File: config.mk
export PLATFORM = asap7
export DESIGN_NAME = mac_seq_ctrl
export DESIGN_NICKNAME = d
export VERILOG_FILES = /design/src/rtl/mac_seq_ctrl.sv
export SDC_FILE = /design/constraint.sdc
export NUM_CORES = 1
export LEC_CHECK = 0
export BUFFER_PORTS_ARGS = -buffer_cell BUFx2_ASAP7_75t_R
export CORE_MARGIN = 1.2
export CORE_UTILIZATION = 40
export CORNER = WC
export CTS_CLUSTER_DIAMETER = 40
export DETAILED_ROUTE_END_ITERATION = 10
export PLACE_DENSITY_LB_ADDON = 0.2
export SLEW_MARGIN = 20
export SYNTH_ARGS = -nofsm -noshare
export SYNTH_HDL_FRONTEND = slang
export SYNTH_SLANG_ARGS = --single-unit
File: constraint.sdc
# times in ps, capacitances in fF
create_clock -name clk -period 880 [get_ports clk]
set_input_delay 44 -clock clk [delete_from_list [all_inputs] [get_ports clk]]
set_output_delay 44 -clock clk [all_outputs]
set_load 2 [all_outputs]
File: src/rtl/mac_seq_ctrl.sv
// mac_seq_ctrl: job sequencer for an external 16x16->32 MAC (clear, stream N pairs, drain, return).
// Optional stall timeout is enabled by defining MACSEQ_TIMEOUT_EN.
module mac_seq_ctrl #(
    parameter int DATA_W  = 16,
    parameter int ACC_W   = 32,
    parameter int LEN_W   = 8,
    parameter int TIMEOUT = 64
) (
    input  logic              clk,
    input  logic              rst,
    input  logic              start,
    input  logic [LEN_W-1:0]  len,
    output logic              busy,
    input  logic              in_valid,
    output logic              in_ready,
    input  logic [DATA_W-1:0] in_x,
    input  logic [DATA_W-1:0] in_y,
    output logic              res_valid,
    input  logic              res_ready,
    output logic [ACC_W-1:0]  res_data,
    output logic              res_err,
    output logic              mac_rst,
    output logic [DATA_W-1:0] mac_x,
    output logic [DATA_W-1:0] mac_y,
    input  logic [ACC_W-1:0]  mac_acc
);
    typedef enum logic [2:0] {
        S_IDLE  = 3'd0,
        S_CLEAR = 3'd1,
        S_RUN   = 3'd2,
        S_DRAIN = 3'd3,
        S_DONE  = 3'd4
    } state_t;

    state_t             r_state;
    logic               r_busy;
    logic               r_in_ready;
    logic               r_res_valid;
    logic               r_mac_clr;
    logic [ACC_W-1:0]   r_res_data;
    logic [LEN_W-1:0]   r_len;
    logic [LEN_W-1:0]   r_count;
    logic               w_beat;
    logic               w_last;

`ifdef MACSEQ_TIMEOUT_EN
    localparam int STALL_W = $clog2(TIMEOUT + 1);
    logic [STALL_W-1:0] r_stall;
    logic               r_timed_out;
    logic               r_res_err;
    logic               w_stall_hit;
`else
    // Keeps the parameter referenced in builds without the stall timer.
    if (TIMEOUT < 1) begin : g_timeout_unused
    end
`endif

    // Beat qualification and end-of-job / stall-limit detection.
    always_comb begin
        w_beat = in_valid & r_in_ready;
        w_last = (r_count == (r_len - LEN_W'(1)));
`ifdef MACSEQ_TIMEOUT_EN
        w_stall_hit = (r_stall == STALL_W'(TIMEOUT - 1));
`endif
    end

    assign busy      = r_busy;
    assign in_ready  = r_in_ready;
    assign res_valid = r_res_valid;
    assign res_data  = r_res_data;
    // MAC must clear together with us while rst is held, not one cycle later.
    assign mac_rst   = rst | r_mac_clr;
    assign mac_x     = w_beat ? in_x : {DATA_W{1'b0}};
    assign mac_y     = w_beat ? in_y : {DATA_W{1'b0}};
`ifdef MACSEQ_TIMEOUT_EN
    assign res_err   = r_res_err;
`else
    assign res_err   = 1'b0;
`endif

    // Sequencer FSM with registered status outputs.
    always_ff @(posedge clk or posedge rst) begin
        if (rst) begin
            r_state     <= S_IDLE;
            r_busy      <= 1'b0;
            r_in_ready  <= 1'b0;
            r_res_valid <= 1'b0;
            r_mac_clr   <= 1'b0;
            r_res_data  <= {ACC_W{1'b0}};
            r_len       <= {LEN_W{1'b0}};
            r_count     <= {LEN_W{1'b0}};
`ifdef MACSEQ_TIMEOUT_EN
            r_stall     <= {STALL_W{1'b0}};
            r_timed_out <= 1'b0;
            r_res_err   <= 1'b0;
`endif
        end else begin
            case (r_state)
                S_IDLE: begin
                    if (start) begin
                        r_state   <= S_CLEAR;
                        r_len     <= len;
                        r_count   <= {LEN_W{1'b0}};
                        r_busy    <= 1'b1;
                        r_mac_clr <= 1'b1;
                    end else begin
                        r_state <= S_IDLE;
                    end
                end
                S_CLEAR: begin
                    r_mac_clr <= 1'b0;
`ifdef MACSEQ_TIMEOUT_EN
                    r_stall     <= {STALL_W{1'b0}};
                    r_timed_out <= 1'b0;
`endif
                    if (r_len == {LEN_W{1'b0}}) begin
                        r_state     <= S_DONE;
                        r_res_data  <= {ACC_W{1'b0}};
                        r_res_valid <= 1'b1;
                    end else begin
                        r_state    <= S_RUN;
                        r_in_ready <= 1'b1;
                    end
                end
                S_RUN: begin
                    if (w_beat) begin
                        r_count <= r_count + LEN_W'(1);
`ifdef MACSEQ_TIMEOUT_EN
                        r_stall <= {STALL_W{1'b0}};
`endif
                        if (w_last) begin
                            r_state    <= S_DRAIN;
                            r_in_ready <= 1'b0;
                        end else begin
                            r_state <= S_RUN;
                        end
                    end
`ifdef MACSEQ_TIMEOUT_EN
                    else if (w_stall_hit) begin
                        r_state     <= S_DRAIN;
                        r_in_ready  <= 1'b0;
                        r_timed_out <= 1'b1;
                    end else begin
                        r_stall <= r_stall + STALL_W'(1);
                    end
`else
                    else begin
                        r_state <= S_RUN;
                    end
`endif
                end
                S_DRAIN: begin
                    // The last product landed in the MAC at the end of the previous cycle.
                    r_res_data  <= mac_acc;
                    r_res_valid <= 1'b1;
                    r_state     <= S_DONE;
`ifdef MACSEQ_TIMEOUT_EN
                    r_res_err   <= r_timed_out;
`endif
                end
                S_DONE: begin
                    if (res_ready) begin
                        r_state     <= S_IDLE;
                        r_res_valid <= 1'b0;
                        r_busy      <= 1'b0;
`ifdef MACSEQ_TIMEOUT_EN
                        r_res_err   <= 1'b0;
`endif
                    end else begin
                        r_state <= S_DONE;
                    end
                end
                default: begin
                    r_state     <= S_IDLE;
                    r_busy      <= 1'b0;
                    r_in_ready  <= 1'b0;
                    r_res_valid <= 1'b0;
                    r_mac_clr   <= 1'b0;
                end
            endcase
        end
    end
endmodule

# Yosys cells after proc, flatten, opt, wreduce, memory -nomap -nowiden
# Cells that the tools add are included.
[word_totals] ff_bits=55 input_bits=77 output_inout_bits=69 elab_cells=65
[classes] add_sub_neg=2 eq_ne=11 muxes=23 n_bitwise=6 reduce_logical=15
[ops] operator="$pmux W32 S2" count=1
[ops] operator="$mux W16" count=2
[ops] operator="$mux W32" count=1
[ops] operator="$mux W8" count=2
[ops] operator="$pmux W8 S2" count=1
[ops] operator="$pmux W3 S5" count=1
[ops] operator="$ne A2 B2 Y1 const B" count=6
[ops] operator="$mux W3" count=3
[ops] operator="$reduce_and A3 Y1" count=3
[ops] operator="$reduce_or A3 Y1" count=3
[ops] operator="$add A8 B1 Y8 const B" count=1
[ops] operator="$eq A8 B8 Y1" count=1
[ops] operator="$logic_not A8 Y1" count=1
[ops] operator="$mux W1" count=8
[ops] operator="$sub A8 B1 Y8 const B" count=1
[ops] operator="$eq A3 B2 Y1 const B" count=2
[ops] operator="$pmux W1 S3" count=2
[ops] operator="$reduce_and A2 Y1" count=3
[ops] operator="$not A1 Y1" count=4
[ops] operator="$pmux W1 S4" count=1
[ops] operator="$reduce_and A4 Y1" count=1
[ops] operator="$reduce_bool A2 Y1" count=2
[ops] operator="$eq A3 B1 Y1 const B" count=1
[ops] operator="$eq A3 B3 Y1 const B" count=1
[ops] operator="5 further kinds" count=5

# Logic depth before layout (Yosys ltp)
# Gate-level depths: netlist of run 1.
[logic_depth] depth_word=5 ltp_mapped=7 depth_no_buf=5

# Worst setup path after synthesis of run 1
# No wires, ideal clock.
[synth_timing] path_kind="register -> register" startpoint="reg r_len[2]" endpoint="reg r_res_data[18], in the netlist res_data[18]" t_arrival_ps=407.5 required_time_ps=868.0 setup_slack_ps=460.4 path_stages_with_launch=7 path_buffers=1 period_less_slack_ps=419.6 cell_sequence="DFFASRHQNx1 AND5x2 AND4x1 NOR2x1 OR3x2 BUFx6f AO22x2"
[synth_between] elab_chain_cells=3
[synth_rtl] item="from (decl)" line_no="41" rtl="logic [LEN_W-1:0] r_len;"
[synth_rtl] item="from (signal assigned)" line_no="90" rtl="r_len <= {LEN_W{1'b0}};"
[synth_rtl] item="from (signal assigned)" line_no="102" rtl="r_len <= len;"
[synth_rtl] item="$logic_not A8 Y1" line_no="116" rtl="if (r_len == {LEN_W{1'b0}}) begin"
[synth_rtl] item="$ne A2 B2 Y1 (no source line)"
[synth_rtl] item="$reduce_and A2 Y1 (no source line)"
[synth_rtl] item="to (signal assigned)" line_no="89" rtl="r_res_data <= {ACC_W{1'b0}};"
[synth_rtl] item="to (signal assigned)" line_no="118" rtl="r_res_data <= {ACC_W{1'b0}};"
[synth_rtl] item="to (signal assigned)" line_no="154" rtl="r_res_data <= mac_acc;"
[synth_rtl] item="to (decl)" line_no="40" rtl="logic [ACC_W-1:0] r_res_data;"
# Every way passes these cells.
# A chain may end at the register's enable or synchronous reset.

# Worst setup path after layout of run 1
[layout_timing] startpoint="reg r_in_ready, in the netlist in_ready" endpoint="reg r_count[7]"
[layout_between] elab_chain_cells=3
[layout_rtl] item="from (decl)" line_no="37" rtl="logic r_in_ready;"
[layout_rtl] item="from (signal assigned)" line_no="86" rtl="r_in_ready <= 1'b0;"
[layout_rtl] item="from (signal assigned)" line_no="122" rtl="r_in_ready <= 1'b1;"
[layout_rtl] item="from (signal assigned)" line_no="133" rtl="r_in_ready <= 1'b0;"
[layout_rtl] item="$and A1 B1 Y1" line_no="60" rtl="w_beat = in_valid & r_in_ready;"
[layout_rtl] item="$ne A2 B2 Y1 (no source line)"
[layout_rtl] item="$reduce_and A3 Y1 (no source line)"
[layout_rtl] item="to (signal assigned)" line_no="91" rtl="r_count <= {LEN_W{1'b0}};"
[layout_rtl] item="to (signal assigned)" line_no="103" rtl="r_count <= {LEN_W{1'b0}};"
[layout_rtl] item="to (signal assigned)" line_no="127" rtl="r_count <= r_count + LEN_W'(1);"
[layout_rtl] item="to (decl)" line_no="42" rtl="logic [LEN_W-1:0] r_count;"
# Every way passes these cells.

==> results of run 1 <==
cell type report:
cell class,count,area share
Tap cell,76,0.0349
Clock buffer,5,0.00574
Timing Repair Buffer,229,0.263
Clock inverter,3,0.00528
Tie cell,56,0.0386
Sequential cell,55,0.329
Inverter,54,0.0374
Multi-Input combinational cell,166,0.286
cells by family (layout without fill, tap and decap cells):
| logic type | after synthesis | after routing | share of synthesized area |
|---|---|---|---|
| simple gates | 84 | 84 | 0.180 |
| buf+inv | 76 | 291 | 0.0982 |
| compound gates | 72 | 72 | 0.202 |
| flops | 55 | 55 | 0.481 |
| xor+xnor | 10 | 10 | 0.0370 |
| other cells | 2 | 56 | 0.00202 |
worst paths after layout:
path,start,endpoint,slack [ps],cells past startpoint
min,rst,r_len[2],7,4
min reg2reg,busy,busy,82,1
max in group asynchronous,rst,res_data[8],699,5
min in group clk,start,r_mac_clr,12,3
max reg2reg,in_ready,r_count[7],372,6
max,in_ready,r_count[7],372,6
placed cells by master (no fill, tap or decap), types with 2 or more instances in the layout:
master and instances:
NAND2x1 10, DFFASRHQNx1 55, OAI21x1 5, BUFx2 233, AO22x1 4, INVx1 53
NOR2x1 5, AND5x1 3, XNOR2x2 7, AND4x1 3, OR2x2 5, XOR2x2 3
AO32x1 2, AND2x2 6, AO21x1 17, AND3x1 42, OR3x1 5, OA21x2 12
AO22x2 28, TIEHIx1 55, OR4x1 2
repair_timing:
item	CTS	global route
resized for setup	0	0
hold buffers	82	0
hold endpoints to repair	52	0
layer usage:
layer	share of wire	wire (µm)
M5	0.080	88
M2	0.33	363
M4	0.075	83
M7	0	0
M6	0	0
M3	0.52	568
flip-flops by register name, summed over array words and instances, names as in the netlist:
register / count
in_ready: 1
res_valid: 1
r_len: 8
busy: 1
r_count: 8
r_state: 3
r_mac_clr: 1
res_data: 32
worst max-delay path, delay by kind of cell, from the launching register on:
| kind | cells | cell delay [ps] |
|---|---|---|
| buffers and inverters | 2 | 118 |
| AOI/OAI and AO/OA | 2 | 87 |
| DFF | 1 | 112 |
| and+or+nand+nor | 2 | 179 |
where the power goes:
group	leakage, nW	total, mW	switching [mW]	internal [mW]
clock	10.7	0.0268	0.0198	0.00696
sequential	117	0.100	0.0164	0.0838
combinational	524	0.148	0.0721	0.0755
stage by stage:
| step | hold slack, ps | setup WS [ps] |
|---|---|---|
| final | 7.36 | 372 |
| after detailed placement | 72.3 | 394 |
| after global placement | 71.8 | 403 |
| after floorplan | 52.5 | 460 |
| after CTS | 7.30 | 378 |
| after global routing | 6.80 | 352 |
==> flow_summary_export.csv, run 1 <==
group,metric,value,unit
die,ios,146,
logic_synthesis,synth_top_cell_area_share,0.481,
logic_synthesis,synth_flop_cell,"DFFASRHQNx1",
global_routing,gr-usage-m4,0.0208,
setup_path,worstSetupStartpointType,"flop",
layout,regArea,20.8,µm²
placement,placed_cell_area,56.8,µm²
global_routing,grt_pass1_wl,1.73,mm
layout,stdcell_area,63.5,µm²
setup_path,worstSetupPathType,"flop to flop",
power_and_ir_drop,p_leak,651,nW
timing,max_slew_margin,0.286,
logic_synthesis,yosys_warnings,1,
die,die_h,12.8,µm
timing,worst_pin_slew,229,ps
clocking,clockRootBuffer,"BUFx2",
global_routing,grt_max_degree,45,
route,drc,0,
setup_path,crit_fanout,36,
clocking,cts_tree,"built",
placement,dp_hpwl,811,µm
layout,area_growth,46.4,%
timing,skew,12.6,ps
layout,multi_input_area,18.2,µm²
die,rows,38,
global_routing,grt_use_total,0.0797,
clocking,cts_made_buffers,5,
setup_path,path_cells,"INVx1 > BUFx2 > AND5x1 > NOR2x1 > AO21x1 > AO32x1",
clocking,clock_latency,92,ps
timing,tns,0,ps
timing,post-route-min-period,508,ps
layout,finish.utilization,0.597,
logic_synthesis,synthCells,299,
logic_synthesis,synth_common_cells,"DFFASRHQNx1, INVx1, AND3x1, AO22x2, BUFx2",
global_routing,first_global_vias,3720,
timing,hold_viol_final,0,
logic_synthesis,synth_most_common_cell,"DFFASRHQNx1",
route,drtIter0Drc,117,
setup_path,cp.arrival,598,ps
placement,place_congestion,0.542,
layout,fill_cells,573,
logic_synthesis,synth_seq_cells,55,
timing,finalSetupViolations,0,
logic_synthesis,synth.distinct_cells,30,
logic_synthesis,seq_area_frac_synth,0.481,
die,die_x,12.8,µm
global_routing,grtUsagem3,0.169,
route,num_vias,3853,
logic_synthesis,synth.avg_cell_area,0.145,µm²
layout,antennaDiodeCount,0,
layout,nNetsFinal,644,
logic_synthesis,yosysTopAreaCell,"DFFASRHQNx1",
logic_synthesis,async_flop_share,1.00,
setup_path,end_kind,"flop",
layout,fin_cells,644,
power_and_ir_drop,ir_drop,2220,µV
setup_path,max_stage_delay,119,ps
run,max_cap_violations,0,
clocking,clkTransAtPathRegs,85,ps
die,initial_core_util,0.408,
clocking,cts_setup_buffers,0,
route,ant_nets,0,
clocking,clkSinkCount,55,
timing,fmax,1970,MHz
timing,period_share,0.577,
placement,dp.cells,554,
placement,io_buffers,144,
die,dieArea,164,µm²
route,finalWirelength,1.10,mm
logic_synthesis,yosys-top-cells-area,"DFFASRHQNx1, AO22x2, AND3x1",
logic_synthesis,synth.cell_area,43.4,µm²
route,via_per_inst,5.98,
clocking,h-tree-depth,2,
setup_path,crit_required,970,ps
route,first_pass_iters,4,
setup_path,cp_slowest_cell,"AND5x1",
clocking,clk_path_buf_depth,2,
global_routing,m2_usage,0.163,
route,avgRoutedWirePerCell,1.71,µm
run_status,status,"finished clean",
layout,drive_gt1_frac,0.533,
power_and_ir_drop,p_total,275,µW
timing,rsz0062_at_grt,"no",
die,core_region_area,106,µm²
timing,drv_slew,0,
min_path,hold_path_class,"input port to async pin",
power_and_ir_drop,p_per_area,4340,nW/µm²
global_routing,grt_remaining_overflow,0,
global_routing,top_usage_layer,"M3",
Note: power is estimated with default switching activity, not from simulation.
==> run 2, diff against run 1 <==
--- a/config.mk
+++ b/config.mk
@@ -5,6 +5,7 @@
 export SDC_FILE = /design/constraint.sdc
 export NUM_CORES = 1
 export LEC_CHECK = 0
+export ABC_AREA = 1
 export BUFFER_PORTS_ARGS = -buffer_cell BUFx2_ASAP7_75t_R
 export CORE_MARGIN = 1.2
 export CORE_UTILIZATION = 40
==> constraint.sdc (replaced) <==
# times in ps, capacitances in fF
create_clock -name clk -period 520 [get_ports clk]
set_input_delay 26 -clock clk [delete_from_list [all_inputs] [get_ports clk]]
set_output_delay 26 -clock clk [all_outputs]
set_load 2 [all_outputs]
==> run 2 against run 1 <==
  * Synthesized cell count increased by 16%
  * First-iteration DRC count shrank 44%
  * Setup slack lost 330 ps
  * Critical path type unchanged
  * Critical endpoint is now res_data[27]
==> flow_summary_export.csv, run 2 <==
group,metric,value,unit
timing,worst_pin_slew,183,ps
layout,fill_cells,617,
layout,antennaDiodeCount,0,
clocking,clock_latency,86,ps
min_path,hold_path_class,"input port to async pin",
setup_path,cp.arrival,530,ps
placement,place_congestion,0.577,
clocking,clk_path_buf_depth,2,
setup_path,crit_required,576,ps
timing,max_slew_margin,0.428,
global_routing,grt_remaining_overflow,0,
setup_path,r2r_slack,46,ps
logic_synthesis,synth.cell_area,46.0,µm²
setup_path,worstSetupPathType,"flop to flop",
route,drc,0,
run_status,status,"finished clean",
power_and_ir_drop,ir_drop,3650,µV
route,avgRoutedWirePerCell,1.60,µm
logic_synthesis,synth.avg_cell_area,0.133,µm²
logic_synthesis,yosysTopAreaCell,"DFFASRHQNx1",
layout,nNetsFinal,665,
die,initial_core_util,0.411,
logic_synthesis,synth_seq_cells,55,
logic_synthesis,yosys-top-cells-area,"DFFASRHQNx1, AO32x1, AND3x1",
route,first_pass_iters,4,
setup_path,crit_fanout,33,
route,finalWirelength,1.06,mm
logic_synthesis,synthCells,347,
logic_synthesis,synth.distinct_cells,27,
clocking,cts_made_buffers,5,
clocking,cts_tree,"built",
global_routing,grt_use_total,0.0732,
timing,rsz0062_at_grt,"no",
logic_synthesis,synth_common_cells,"INVx1, DFFASRHQNx1, AND3x1, AO32x1, BUFx3",
run,max_cap_violations,0,
clocking,cts_setup_buffers,0,
setup_path,end_kind,"flop",
die,rows,39,
power_and_ir_drop,p_leak,628,nW
route,drtIter0Drc,65,
clocking,clkTransAtPathRegs,46,ps
logic_synthesis,synth_top_cell_area_share,0.453,
timing,finalSetupViolations,0,
route,ant_nets,0,
layout,fin_cells,667,
timing,period_share,0.912,
placement,dp_hpwl,787,µm
layout,final_common_cell,"BUFx2",
die,die_x,13.1,µm
timing,skew,7.06,ps
clocking,clockRootBuffer,"BUFx4",
layout,drive_gt1_frac,0.458,
power_and_ir_drop,p_per_area,7870,nW/µm²
die,core_region_area,112,µm²
global_routing,grt_max_degree,39,
clocking,h-tree-depth,2,
clocking,hold_buffers,83,
timing,post-route-min-period,474,ps
die,dieArea,172,µm²
route,via_per_inst,5.80,
logic_synthesis,yosys_warnings,1,
logic_synthesis,synth_most_common_cell,"INVx1",
timing,tns,0,ps
logic_synthesis,async_flop_share,1.00,
clocking,post_cts_resized,0,
clocking,clkSinkCount,55,
die,ios,146,
placement,dp.cells,575,
setup_path,worstSetupStartpointType,"flop",
timing,fmax,2110,MHz
global_routing,grt_pass1_wl,1.71,mm
global_routing,first_global_vias,3705,
timing,hold_viol_final,0,
die,die_h,13.1,µm
logic_synthesis,seq_area_frac_synth,0.453,
logic_synthesis,synth_flop_cell,"DFFASRHQNx1",
layout,largest_reg_flops,32,
layout,area_growth,38.8,%
timing,drv_slew,0,
layout,final_cell_mix,"BUFx2, INVx1, DFFASRHQNx1, TIEHIx1, AND3x1",
route,num_vias,3869,
placement,io_buffers,144,
-- run 2: cell types whose count changed after synthesis, moves of 7 or more --
cell and change:
NAND2x1 +9, AO32x1 +32, XNOR2x2 -7, OA21x2 -7, NOR2x1 +16, INVx1 +9, BUFx3 +29, AO22x2 -28
-- run 2: final timing paths --
check,startpoint,cells after the start,to
worst max-delay path,r_len[1],7,res_data[27]
worst min-delay path,rst,3,res_data[2]
worst max register to register,r_len[1],7,res_data[27]
worst min register to register,in_ready,1,in_ready
max in group asynchronous,rst,4,res_data[25]
min in group clk,res_ready,4,res_valid
-- run 2: area by class of cell --
class	instances	area (µm²)	area share
multi-input combinational	172	17.6	0.275
clock buffer	5	0.510	0.00799
tie	56	2.45	0.0384
clock inverter	3	0.233	0.00365
sequential	55	20.8	0.327
timing repair buffer	234	17.1	0.267
tap	78	2.27	0.0356
inverter	64	2.87	0.0450
-- run 2: kinds of logic after synthesis --
| group | after synthesis | synth area share |
|---|---|---|
| AO/OA/AOI/OAI | 70 | 0.163 |
| AND/OR/NAND/NOR | 92 | 0.183 |
| XOR/XNOR | 10 | 0.0355 |
| flip-flops | 55 | 0.453 |
| buffers and inverters | 118 | 0.163 |
| other | 2 | 0.00190 |
-- run 2: report_power, final --
| group | internal [mW] | switching [mW] |
|---|---|---|
| Combinational | 0.131 | 0.149 |
| Sequential | 0.151 | 0.0242 |
| Clock | 0.0158 | 0.0310 |
| Total | 0.298 | 0.204 |
-- run 2: worst max-delay path, cell delays in order (launching register included) --
cell         delay (ps)
DFFASRHQNx1         140
NAND2x2              50
NOR2x2               40
AND2x4               40
AND3x1               27
AO21x2               47
INVx4                37
AO32x1               52
-- run 2: per-stage QoR --
| stage | hold slack, ps | worst slack, ps | power [mW] | cell area, µm² | utilization |
|---|---|---|---|---|---|
| after global placement | 62.4 | 65.3 | 0.449 | 57.0 | 0.509 |
| after CTS | 3.04 | 50.2 | 0.506 | 63.8 | 0.569 |
| after detailed placement | 63.0 | 58.0 | 0.451 | 57.0 | 0.509 |
| after floorplan | 36.6 | 71.5 | 0.430 | 48.4 | - |
| final | 2.27 | 45.5 | 0.503 | 63.8 | 0.570 |
| after global routing | 1.72 | 35.2 | 0.526 | 63.8 | 0.570 |
-- run 2: routing by layer --
metal	track usage	routed length, µm
M7	0	0
M6	0	0
M5	0.0297	58
M4	0.0313	99
M3	0.139	496
M2	0.160	409
==> run 3, diff against run 2 <==
--- a/config.mk
+++ b/config.mk
@@ -13,6 +13,7 @@
 export CTS_CLUSTER_DIAMETER = 40
 export DETAILED_ROUTE_END_ITERATION = 10
 export PLACE_DENSITY_LB_ADDON = 0.2
+export REMOVE_ABC_BUFFERS = 1
 export SLEW_MARGIN = 20
 export SYNTH_ARGS = -nofsm -noshare
 export SYNTH_HDL_FRONTEND = slang
==> run 3 against run 2 <==
  * Via count rose by 2.6%
  * Core utilization fell by 0.14 points
  * Total power fell by 0.79%
  * Clock skew fell by 1.4 ps
  * Clock-buffer cell count did not move
  * Routed wire length rose by 1.7%
  * Critical path type unchanged
==> flow_summary_export.csv, run 3 (synthesized netlist as in run 2, its figures left out) <==
group,metric,value,unit
clocking,cts_tree,"built",
min_path,hold_path_class,"input port to flop",
global_routing,grt_max_degree,35,
layout,area_growth,38.4,%
power_and_ir_drop,p_per_area,7830,nW/µm²
power_and_ir_drop,p_total,499,µW
route,drtIter0Drc,58,
die,dieArea,172,µm²
route,num_vias,3968,
route,via_per_inst,5.97,
die,initial_core_util,0.411,
setup_path,worstSetupPathType,"flop to flop",
timing,worst_pin_slew,168,ps
die,die_x,13.1,µm
clocking,clockRootBuffer,"BUFx4",
min_path,min_path_cells,4,
layout,fin_cells,665,
placement,dp.cells,574,
timing,setup_ws,48.9,ps
timing,drv_slew,0,
timing,max_slew_margin,0.474,
placement,dp_hpwl,784,µm
min_path,min_to,"busy",
timing,fmax,2120,MHz
setup_path,worst_r2r_endpoint,"res_data[0]",
global_routing,first_global_vias,3743,
die,rows,39,
clocking,clock_latency,85,ps
timing,hold_viol_final,0,
layout,antennaDiodeCount,0,
placement,io_buffers,144,
layout,finish.utilization,0.569,
clocking,cts_made_buffers,5,
global_routing,grt_use_total,0.0761,
clocking,h-tree-depth,2,
layout,nNetsFinal,664,
setup_path,worstSetupStartpointType,"flop",
timing,period_share,0.906,
global_routing,grt_pass1_wl,1.79,mm
power_and_ir_drop,ir_drop,3560,µV
clocking,clkSinkCount,55,
clocking,clkTransAtPathRegs,45,ps
placement,place_congestion,0.548,
route,finalWirelength,1.08,mm
route,avgRoutedWirePerCell,1.63,µm
min_path,min_from,"res_ready",
setup_path,crit_required,577,ps
layout,largest_reg_flops,32,
power_and_ir_drop,p_leak,625,nW
setup_path,rr_worst_depth,7,
setup_path,r2r-start,"r_len[1]",
run,max_cap_violations,0,
layout,drive_gt1_frac,0.457,
setup_path,end_kind,"flop",
timing,skew,5.68,ps
setup_path,crit_fanout,33,
placement,pre_cts_ws,58.1,ps
route,drc,0,
timing,post-route-min-period,471,ps
die,core_region_area,112,µm²
layout,final_cell_mix,"BUFx2, INVx1, DFFASRHQNx1, TIEHIx1, AND3x1",
route,first_pass_iters,4,
timing,finalSetupViolations,0,
clocking,clk_path_buf_depth,2,
die,die_h,13.1,µm
run_status,status,"finished clean",
setup_path,cp.arrival,528,ps
timing,rsz0062_at_grt,"no",
route,ant_nets,0,
layout,final_common_cell,"BUFx2",
die,ios,146,
global_routing,grt_remaining_overflow,0,
setup_path,r2r_slack,49,ps
clocking,cts_setup_buffers,0,
run 3: cell types whose count changed in the layout (fill, tap and decap cells not counted):
cell / before / now
BUFx3: 1 / 0
INVx3: 3 / 2
run 3: worst max-delay path by stage:
stage,start,to
floorplan,in_ready,r_count[5]
global placement,r_len[1],res_data[21]
detailed placement,r_len[1],res_data[27]
CTS,r_len[1],res_data[27]
global route,r_len[1],res_data[16]
finish,r_len[1],res_data[0]
run 3: final cells by class:
class	instances	area, µm²
Multi-Input combinational cell	172	17.6
Sequential cell	55	20.8
Timing Repair Buffer	233	17.0
Inverter	64	2.87
Tie cell	56	2.45
Clock buffer	5	0.510
Clock inverter	2	0.160
Tap cell	78	2.27
Fill cell	584	48.3
run 3: repair_timing:
item / 4_1_cts / 5_1_grt
gates resized for setup: 0 / 0
hold buffers: 84 / 0
hold endpoints to repair: 75 / 0
run 3: per-stage QoR:
stage / area [µm²] / TNS [ps] / hold WS, ps
after floorplan: 43.7 / -2.35 / 36.6
after global placement: 56.9 / 0 / 62.1
after detailed placement: 56.9 / 0 / 62.5
after CTS: 63.7 / 0 / 2.10
after global routing: 63.7 / 0 / 0.0247
final: 63.7 / 0 / 3.94
run 3: layer usage:
layer | vias to the layer above | wire [µm] | global-route usage
M4 | 105 | 100 | 0.0207
M1 | 1522 | - | -
M7 | - | 0 | 0
M5 | 0 | 82 | 0.0366
M3 | 293 | 512 | 0.147
M6 | 0 | 0 | 0
M2 | 2048 | 387 | 0.170
run 3: worst max-delay path, cell delays in order, from the launching register on:
cell and delay [ps]:
DFFASRHQNx1 139, NAND2x2 49, NOR2x2 39, AND2x4 40
AND3x1 27, AO21x2 47, INVx4 37, AO32x1 53
run 3: report_power, final:
| part | switching, mW | leakage (nW) | total [mW] | internal, mW |
|---|---|---|---|---|
| registers | 0.0239 | 120 | 0.175 | 0.151 |
| logic | 0.148 | 494 | 0.278 | 0.130 |
| clock network | 0.0298 | 10.7 | 0.0450 | 0.0152 |
